<file path="src/rtl/acc_pkg.sv">
// Shared opcode, FSM-state and flag-position constants for the accumulator bank.
package acc_pkg;

  localparam logic [3:0] OP_NOP       = 4'd0;
  localparam logic [3:0] OP_LATCH_REG = 4'd1;
  localparam logic [3:0] OP_LATCH_IMM = 4'd2;
  localparam logic [3:0] OP_LOAD_OPND = 4'd3;
  localparam logic [3:0] OP_LOAD_ALU  = 4'd4;
  localparam logic [3:0] OP_CLR       = 4'd5;
  localparam logic [3:0] OP_SHL       = 4'd6;
  localparam logic [3:0] OP_SHR       = 4'd7;
  localparam logic [3:0] OP_INC       = 4'd8;
  localparam logic [3:0] OP_DEC       = 4'd9;

  localparam logic [0:0] ST_IDLE     = 1'b0;
  localparam logic [0:0] ST_WAIT_ALU = 1'b1;

  localparam int FLAG_Z = 0;
  localparam int FLAG_N = 1;
  localparam int FLAG_C = 2;

  // Opcodes that target an accumulator (and therefore need a valid cmd_idx).
  function automatic logic op_writes_acc(input logic [3:0] op);
    return (op >= OP_LOAD_OPND) && (op <= OP_DEC);
  endfunction

  function automatic logic op_illegal(input logic [3:0] op);
    return op > OP_DEC;
  endfunction

endpackage

</file>
<file path="src/rtl/acc_alu_lite.sv">
// Per-accumulator next-value logic for the single-cycle opcodes.
module acc_alu_lite
  import acc_pkg::*;
#(
  parameter int WIDTH = 8
) (
  input  logic [3:0]       op,
  input  logic [WIDTH-1:0] old,
  input  logic [WIDTH-1:0] opnd,
  output logic [WIDTH-1:0] result,
  output logic             carry,
  output logic             we
);

  always_comb begin
    result = old;
    carry  = 1'b0;
    we     = 1'b0;
    case (op)
      OP_LOAD_OPND: begin result = opnd;       we = 1'b1; end
      OP_CLR:       begin result = '0;         we = 1'b1; end
      OP_SHL:       begin result = old << 1;   carry = old[WIDTH-1]; we = 1'b1; end
      OP_SHR:       begin result = old >> 1;   carry = old[0];       we = 1'b1; end
      OP_INC: begin
        {carry, result} = {1'b0, old} + (WIDTH+1)'(1);
        we = 1'b1;
      end
      OP_DEC: begin
        result = old - WIDTH'(1);
        carry  = (old == '0);
        we     = 1'b1;
      end
      default: ;
    endcase
  end

endmodule

</file>
<file path="src/rtl/acc_bank.sv">
// Bank of ACC_COUNT accumulators plus operand latch, driven by a valid/ready
// command port, with an ALU write-back that waits (bounded) for alu_valid.
module acc_bank
  import acc_pkg::*;
#(
  parameter int WIDTH       = 8,
  parameter int ACC_COUNT   = 4,
  parameter int IMM_W       = 4,
  parameter int ALU_TIMEOUT = 16,
  parameter int IDX_W       = (ACC_COUNT > 1) ? $clog2(ACC_COUNT) : 1
) (
  input  logic             clk,
  input  logic             clb,
  input  logic             cmd_valid,
  output logic             cmd_ready,
  input  logic [3:0]       cmd_op,
  input  logic [IDX_W-1:0] cmd_idx,
  input  logic [IDX_W-1:0] rd_idx,
  input  logic [WIDTH-1:0] reg_in,
  input  logic [IMM_W-1:0] imm,
  input  logic [WIDTH-1:0] alu_out,
  input  logic             alu_carry,
  input  logic             alu_valid,
  output logic [WIDTH-1:0] address1,
  output logic [WIDTH-1:0] address2,
  output logic [WIDTH-1:0] accout,
  output logic             flag_z,
  output logic             flag_n,
  output logic             flag_c,
  output logic             busy,
  output logic             err_illegal,
  output logic             err_timeout
);

  localparam int                 CNT_W    = (ALU_TIMEOUT > 1) ? $clog2(ALU_TIMEOUT) : 1;
  localparam logic [CNT_W-1:0]   CNT_LAST = CNT_W'(ALU_TIMEOUT - 1);
  localparam logic [IDX_W:0]     ACC_LIM  = (IDX_W+1)'(ACC_COUNT);

  logic [ACC_COUNT-1:0][WIDTH-1:0] acc;
  logic [WIDTH-1:0]                opnd;
  logic [2:0]                      flags;
  logic [0:0]                      state, state_n;
  logic [CNT_W-1:0]                cnt, cnt_n;
  logic [IDX_W-1:0]                wait_idx, wait_idx_n;
  logic [WIDTH-1:0]                opnd_n;

  logic [ACC_COUNT-1:0][WIDTH-1:0] lane_res;
  logic [ACC_COUNT-1:0]            lane_c, lane_we;

  logic [WIDTH-1:0] rd_val, sel_res;
  logic             sel_c, sel_we;
  logic             accept, cmd_idx_ok;
  logic             wr_en, wr_c, set_ill, set_to;
  logic [IDX_W-1:0] wr_idx;
  logic [WIDTH-1:0] wr_data;

  genvar g;
  generate
    for (g = 0; g < ACC_COUNT; g++) begin : g_lane
      acc_alu_lite #(.WIDTH(WIDTH)) u_lane (
        .op     (cmd_op),
        .old    (acc[g]),
        .opnd   (opnd),
        .result (lane_res[g]),
        .carry  (lane_c[g]),
        .we     (lane_we[g])
      );
    end
  endgenerate

  // Out-of-range indices match no lane, so reads fall through to zero.
  always_comb begin
    rd_val  = '0;
    sel_res = '0;
    sel_c   = 1'b0;
    sel_we  = 1'b0;
    for (int i = 0; i < ACC_COUNT; i++) begin
      if (rd_idx == IDX_W'(i)) rd_val = acc[i];
      if (cmd_idx == IDX_W'(i)) begin
        sel_res = lane_res[i];
        sel_c   = lane_c[i];
        sel_we  = lane_we[i];
      end
    end
  end

  assign accept     = cmd_valid & cmd_ready;
  assign cmd_idx_ok = {1'b0, cmd_idx} < ACC_LIM;

  always_comb begin
    state_n    = state;
    cnt_n      = cnt;
    wait_idx_n = wait_idx;
    opnd_n     = opnd;
    wr_en      = 1'b0;
    wr_idx     = cmd_idx;
    wr_data    = sel_res;
    wr_c       = flags[FLAG_C];
    set_ill    = 1'b0;
    set_to     = 1'b0;
    case (state)
      ST_IDLE: begin
        if (accept) begin
          if (op_illegal(cmd_op)) begin
            set_ill = 1'b1;
          end else if (cmd_op == OP_LATCH_REG) begin
            opnd_n = reg_in;
          end else if (cmd_op == OP_LATCH_IMM) begin
            opnd_n = WIDTH'(imm);
          end else if (op_writes_acc(cmd_op)) begin
            // A bad target drops the command; LOAD_ALU then never enters the wait.
            if (!cmd_idx_ok) begin
              set_ill = 1'b1;
            end else if (cmd_op == OP_LOAD_ALU) begin
              state_n    = ST_WAIT_ALU;
              wait_idx_n = cmd_idx;
              cnt_n      = '0;
            end else begin
              wr_en = sel_we;
              wr_c  = (cmd_op == OP_LOAD_OPND) ? flags[FLAG_C] : sel_c;
            end
          end
        end
      end
      ST_WAIT_ALU: begin
        // alu_valid takes priority so a result on the last allowed cycle lands.
        if (alu_valid) begin
          wr_en   = 1'b1;
          wr_idx  = wait_idx;
          wr_data = alu_out;
          wr_c    = alu_carry;
          state_n = ST_IDLE;
        end else if (ALU_TIMEOUT != 0 && cnt == CNT_LAST) begin
          set_to  = 1'b1;
          state_n = ST_IDLE;
        end else begin
          cnt_n = cnt + 1'b1;
        end
      end
      default: state_n = ST_IDLE;
    endcase
  end

  always_ff @(posedge clk) begin
    if (clb) begin
      acc         <= '0;
      opnd        <= '0;
      flags       <= '0;
      state       <= ST_IDLE;
      cnt         <= '0;
      wait_idx    <= '0;
      err_illegal <= 1'b0;
      err_timeout <= 1'b0;
    end else begin
      state       <= state_n;
      cnt         <= cnt_n;
      wait_idx    <= wait_idx_n;
      opnd        <= opnd_n;
      err_illegal <= err_illegal | set_ill;
      err_timeout <= err_timeout | set_to;
      if (wr_en) begin
        for (int i = 0; i < ACC_COUNT; i++)
          if (wr_idx == IDX_W'(i)) acc[i] <= wr_data;
        flags[FLAG_Z] <= (wr_data == '0);
        flags[FLAG_N] <= wr_data[WIDTH-1];
        flags[FLAG_C] <= wr_c;
      end
    end
  end

  assign cmd_ready = (state == ST_IDLE);
  assign busy      = (state == ST_WAIT_ALU);
  assign address1  = opnd;
  assign address2  = rd_val;
  assign accout    = rd_val;
  assign flag_z    = flags[FLAG_Z];
  assign flag_n    = flags[FLAG_N];
  assign flag_c    = flags[FLAG_C];

endmodule

</file>
<file path="config.mk">
export PLATFORM = ihp-sg13g2
export DESIGN_NAME = acc_bank
export DESIGN_NICKNAME = d
export VERILOG_FILES = /design/src/rtl/acc_pkg.sv /design/src/rtl/acc_alu_lite.sv /design/src/rtl/acc_bank.sv
export SDC_FILE = /design/constraint.sdc
export NUM_CORES = 1
export LEC_CHECK = 0
export BUFFER_PORTS_ARGS = -buffer_cell sg13g2_buf_2
export CAP_MARGIN = 20
export CORE_MARGIN = 24
export CORE_UTILIZATION = 56
export CTS_CLUSTER_DIAMETER = 40
export DETAILED_ROUTE_END_ITERATION = 12
export PLACE_DENSITY_LB_ADDON = 0.3
export SYNTH_ARGS = -nofsm -noshare
export SYNTH_HDL_FRONTEND = slang
export SYNTH_SLANG_ARGS = --single-unit
</file>
<file path="constraint.sdc">
create_clock -name clk -period 1.65 [get_ports clk]
set_clock_uncertainty 0.05 [all_clocks]
set_input_delay 0.2475 -clock clk [delete_from_list [all_inputs] [get_ports clk]]
set_output_delay 0.2475 -clock clk [all_outputs]
set_load 0.02 [all_outputs]
</file>
==> results.cfg, run 1 <==
[cells_and_area]
n_antenna_cell = 0
stdcell_count = 1092
syn_to_final_growth_pct = 28.0
final_nets = 1123
final_cell_area_um2 = 13100
drive_gt1_share_pct = 20.5

[critical_path]
path_buf_inv = 5
cpPeakStageDelay_ns = 0.21
cp-start-kind = input pin
cp_max_fo = 7
endpoint_kind = flip-flop
crit_family = simple AND/OR/NAND/NOR gates
path_class = in2reg
crit_chain = buf_4, buf_8, nor2b_2, buf_1, nand4_1, buf_1, nor3_2, buf_1, o21ai_1, a221oi_1, nor3_2, o21ai_1, and2_1
rr_worst_depth = 10
cp.required_ns = 1.72
cp.depth = 13
cp.arrival_ns = 1.83
crit_top_cell = buf_1
cp_slowest_cell = a221oi_1

[synthesis]
synth.area.mux_share_pct = 7.97
synth_xor_area_share_pct = 1.13
synth_common_cells = nor2_1, a21oi_1, nand2_1, buf_1, dfrbpq_1
synthSimpleGateAreaFrac_pct = 33.1
synth.most_common_cell = nor2_1
dominantRegCellSynth = dfrbpq_1
synth_top_area_cell = dfrbpq_1
netlist-cell-type-count = 38
netlist_instances = 782
syn_area_um2 = 10300
yosys-top-cells-area = dfrbpq_1, a221oi_1, a21oi_1
synth-compound-area-share_pct = 20.3
synth_top_area_share_pct = 24.9
syn_avg_cell_area_um2 = 13.1
synth_comb_area_leader = simple AND/OR/NAND/NOR gates
ys_warn_count = 1
synth-seq-cells = 52
yosysSeqAreaShare_pct = 24.9

[cts]
cts_tree = done
numCtsBuffers = 9
clk-insertion-delay-late_ns = 0.24
ctsHtreeMaxLevel = 3
cts-root-buf = buf_4
clock-sinks = 52
clk_pin_slew_ns = 0.05
clockBufferDepth = 2

[detailed_routing]
drc = 0
drtAntennaViolNets = 0
firstDrtPassIters = 5
drt_wl_total_mm = 32.8
drt-vias-per-instance = 7.04
wl_per_cell_um = 30.0
drtIter0Drc = 863
route.vias.total = 7688

[power_and_ir_drop]
power_frac_clock_pct = 18.0
p_leak_nw = 381
comb_power_share_pct = 22.0
p_seq_share_pct = 60.0
power_density_nw_per_um2 = 220
switching_share_pct = 23.4
p_sw_mw = 0.675
vdd_drop_max_mv = 5.81
intPower_mw = 2.22

[timing]
layout_setup_ws_ns = -0.101
worst_pin_slew_ns = 0.312
setup_violations = 13
rsz0062_at_grt = true
period_minus_slack_ns = 1.75
relSlewSlack_pct = 87.6
drv_fanout = 0
max_freq_mhz = 571
fin_crit_sh_pct = 106
drv_slew = 0
tns_ns = -0.897
hold_violations = 0

[die]
die_area_um2 = 33600
floorplan.initialDensity_pct = 57.4
dieWidth_um = 183
die_h_um = 183
coreArea_um2 = 17800
io_pins = 64
row_count = 35
tap_cells = 0

[global_route]
grt_overflow = 0
grt_max_degree = 9
grt_pass1_vias = 6927
antenna_found_initial = 0
grt_use_total_pct = 12.4
grt_pass1_wl_mm = 48.1

[place]
dp_hpwl_mm = 26.1
place_area_um2 = 12200
gp_congestion = 0.653
portBuffers = 63
place_inst = 1041

[hold_path]
whs_path_depth = 2
hp-class = in2reg

[job]
max-cap-violations = 0

[status]
violations = setup timing
status = complete, but fails checks
## cell type report
type | count | area (um2)
clock buffers | 9 | 131
clock inverters | 4 | 21.8
fillers | 846 | 4720
inverters | 21 | 114
multi-input cells | 599 | 6610
flip-flops and latches | 52 | 2570
tie cells | 52 | 377
repair buffers | 355 | 3300
## worst paths after layout
path | start | end | slack (ns)
setup / recovery | cmd_op[3] | flags[2] | -0.10
hold / removal | clb | acc[2] | 0.12
setup reg to reg | acc[18] | flags[2] | -0.09
hold reg to reg | err_illegal | err_illegal | 0.26
## through the flow
step / utilization (%) / power [mW] / hold slack, ns / worst slack, ns
after floorplan: - / 2.11 / 0.227 / 0.0139
after detailed placement: 68.3 / 2.31 / 0.240 / -0.345
after global placement: 68.3 / 2.29 / 0.234 / -0.272
after CTS: 70.0 / 2.83 / 0.117 / 0.00253
final: 73.5 / 2.89 / 0.121 / -0.101
after global routing: 73.5 / 2.98 / 0.110 / -0.196
## worst reg2reg max path, stage by stage (launching register included)
cell,delay (ns)
dfrbpq_2,0.23
and4_2,0.24
nand4_1,0.16
buf_1,0.13
nor3_2,0.13
buf_1,0.11
o21ai_1,0.09
a221oi_1,0.21
nor3_2,0.09
o21ai_1,0.09
and2_1,0.10
## placed cells by master (no fill, tap or decap), drive strengths merged
master	n
a21o	21
a21oi	61
a221oi	39
a22oi	22
and2	21
and3	14
and4	13
buf	364
dfrbpq	52
inv	25
mux2	24
mux4	10
nand2	61
nand2b	25
nand3	32
nand3b	9
nand4	18
nor2	80
nor2b	30
nor3	25
nor4	17
o21ai	50
or2	9
or3	7
or4	3
tiehi	52
xnor2	4
xor2	4
## registers in the layout (all words and copies together) (netlist names)
signal       cells
flags            3
wait_idx         2
acc             32
busy             1
err_timeout      1
cnt              4
err_illegal      1
address1         8
## power by group through the flow
| stage | Clock [mW] | Sequential (mW) | Combinational [mW] |
|---|---|---|---|
| 2_1_floorplan | 0 | 1.75 | 0.356 |
| 3_3_place_gp | 0 | 1.76 | 0.536 |
| 3_5_place_dp | 0 | 1.76 | 0.548 |
| 4_1_cts | 0.539 | 1.73 | 0.559 |
| 5_1_grt | 0.576 | 1.73 | 0.672 |
| 6_report | 0.521 | 1.73 | 0.635 |
## cells by family after synthesis
family,Yosys count
AOI/OAI and AO/OA,193
xor gates and xnor gates,8
buffers and inverters,130
DFF,52
muxes,34
other,1
and+or+nand+nor,364
## metal layers
metal | vias up | wire length [um] | track usage (%)
Metal5 | - | 747 | 0.251
Metal4 | 70 | 4690 | 1.67
Metal3 | 793 | 13600 | 19.4
Metal2 | 3419 | 13700 | 29.8
Metal1 | 3406 | - | -
## what timing repair did
item / CTS / global route
endpoints found under the setup margin: 24 / 33
setup buffers: 9 / 30
pin swaps: 20 / 45
resized for setup: 21 / 64
hold buffers: 0 / 0
Note: power is estimated with default switching activity, not from simulation.
==> inputs of run 2 (changes only) <==
SETUP_SLACK_MARGIN = 0.1   (was not set)
SKIP_CTS_REPAIR_TIMING = 1   (was not set)
==> run 2 against run 1 <==
- the run still ends with setup timing unresolved
- count of clock-buffer cells in the layout unchanged
- wire length up 1.3%
- setup slack got worse by 0.072 ns
- sequential share of layout area up 0.10 points
- first-iteration DRC count rose by 1.6%
- via count decreased by 1.9%
- critical path type is now reg2reg
- critical endpoint is now acc[23]
- highest routed layer unchanged
==> results.cfg, run 2 (synthesized netlist as in run 1, its figures left out) <==
[timing]
max_freq_mhz = 549
setup_violations = 19
layout_setup_ws_ns = -0.173
fin_crit_sh_pct = 110
hold_violations = 0
drv_slew = 0
period_minus_slack_ns = 1.82
drv_fanout = 0
worst_pin_slew_ns = 0.295
rsz0062_at_grt = true
relSlewSlack_pct = 88.2

[power_and_ir_drop]
p_total_mw = 2.87
power_density_nw_per_um2 = 220
p_leak_nw = 374
vdd_drop_max_mv = 8.84

[global_route]
antenna_found_initial = 0
grt_pass1_wl_mm = 49.0
grt_max_degree = 9
grt_pass1_vias = 7079
grt_use_total_pct = 12.8
grt_overflow = 0

[place]
dp_hpwl_mm = 27.0
place_inst = 1043
gp_congestion = 0.655
place_area_um2 = 12200
portBuffers = 63

[hold_path]
hold_end = address1[4]
hold_start = reg_in[4]
hp-class = in2reg
whs_path_depth = 3

[critical_path]
path_class = reg2reg
cp-start-kind = flip-flop
r2r_start = acc[18]
endpoint_kind = flip-flop
crit_chain = and4_2, nand4_1, buf_1, nor3_2, a22oi_1, a221oi_1, buf_2, nor4_2, buf_4, mux2_1, nor2_2
cpPeakStageDelay_ns = 0.26
rr_worst_depth = 11
path_buf_inv = 3
cp.arrival_ns = 1.89
r2r_setup_slack_ns = -0.17
crit_family = simple AND/OR/NAND/NOR gates
cp.required_ns = 1.71
cp_max_fo = 6
worstReg2RegEnd = acc[23]
cp.depth = 11
cp_slowest_cell = dfrbpq_1

[cells_and_area]
nFillCells = 884
final_cell_mix = buf_1, buf_2, nor2_1
drive_gt1_share_pct = 21.4
final_cell_area_um2 = 13000
seqCellArea_um2 = 2560
n_antenna_cell = 0
multi_input_area_um2 = 6660
stdcell_count = 1087
largest_reg_flops = 32
top_register = acc
syn_to_final_growth_pct = 27.1
final_nets = 1118
final_common_cell = buf_1

[cts]
clk_pin_slew_ns = 0.06
clockBufferDepth = 2
numCtsBuffers = 9
clk-insertion-delay-late_ns = 0.24
clock-sinks = 52
ctsHtreeMaxLevel = 3
cts_tree = done
cts-root-buf = buf_4

[detailed_routing]
drt-vias-per-instance = 6.94
drtIter0Drc = 877
wl_per_cell_um = 30.6
drt_wl_total_mm = 33.2
wl_metal3_mm = 14.3
route.vias.total = 7543
drc = 0
top_layer_used = Metal5
wl_metal2_mm = 13.5
wl_metal4_mm = 4.78
drtAntennaViolNets = 0
firstDrtPassIters = 5

[die]
tap_cells = 0
die_area_um2 = 33600
io_pins = 64
dieWidth_um = 183
row_count = 35
die_h_um = 183
floorplan.initialDensity_pct = 57.4
coreArea_um2 = 17800

[job]
max-cap-violations = 0

[status]
status = complete, but fails checks
violations = setup timing
[run 2: per-stage QoR]
step,setup WS (ns),util (%),TNS [ns],hold WS [ns]
after global placement,-0.325,68.4,-6.52,0.233
after global routing,-0.272,73.0,-3.97,0.122
final,-0.173,73.0,-2.15,0.139
after detailed placement,-0.331,68.4,-7.99,0.248
after CTS,-0.360,69.3,-5.61,0.125
after floorplan,0.0597,-,0,0.227
[run 2: area by class of cell]
cell class / instances / area share (%)
inverter: 21 / 0.877
multi-input combinational: 599 / 51.1
tie: 52 / 2.90
clock buffer: 9 / 1.00
timing repair buffer: 350 / 24.3
sequential: 52 / 19.7
clock inverter: 4 / 0.167
[run 2: worst max path at each step]
| stage | start | slack (ns) | endpoint |
|---|---|---|---|
| floorplan | cmd_op[2] | 0.06 | flags[0] |
| global placement | cmd_op[1] | -0.33 | acc[23] |
| detailed placement | acc[25] | -0.33 | acc[13] |
| CTS | acc[25] | -0.36 | acc[13] |
| global route | acc[18] | -0.27 | acc[23] |
| finish | acc[18] | -0.17 | acc[23] |
[run 2: power by group]
part,internal (mW),switching (mW)
sequential,1.72,0.0151
clock,0.209,0.303
combinational,0.276,0.346
[run 2: metal layers]
layer / global-route usage [%] / vias to the layer above
Metal1: - / 3388
Metal2: 30.0 / 3336
Metal3: 20.2 / 742
Metal4: 1.67 / 77
Metal5: 0.398 / -
[run 2: worst register-to-register path: cells and delay by family (launching register included)]
family,cells,stage delay (ns)
AO/OA/AOI/OAI,2,0.31
buffers and inverters,3,0.35
flip-flops,1,0.26
multiplexers,1,0.12
AND/OR/NAND/NOR,5,0.60
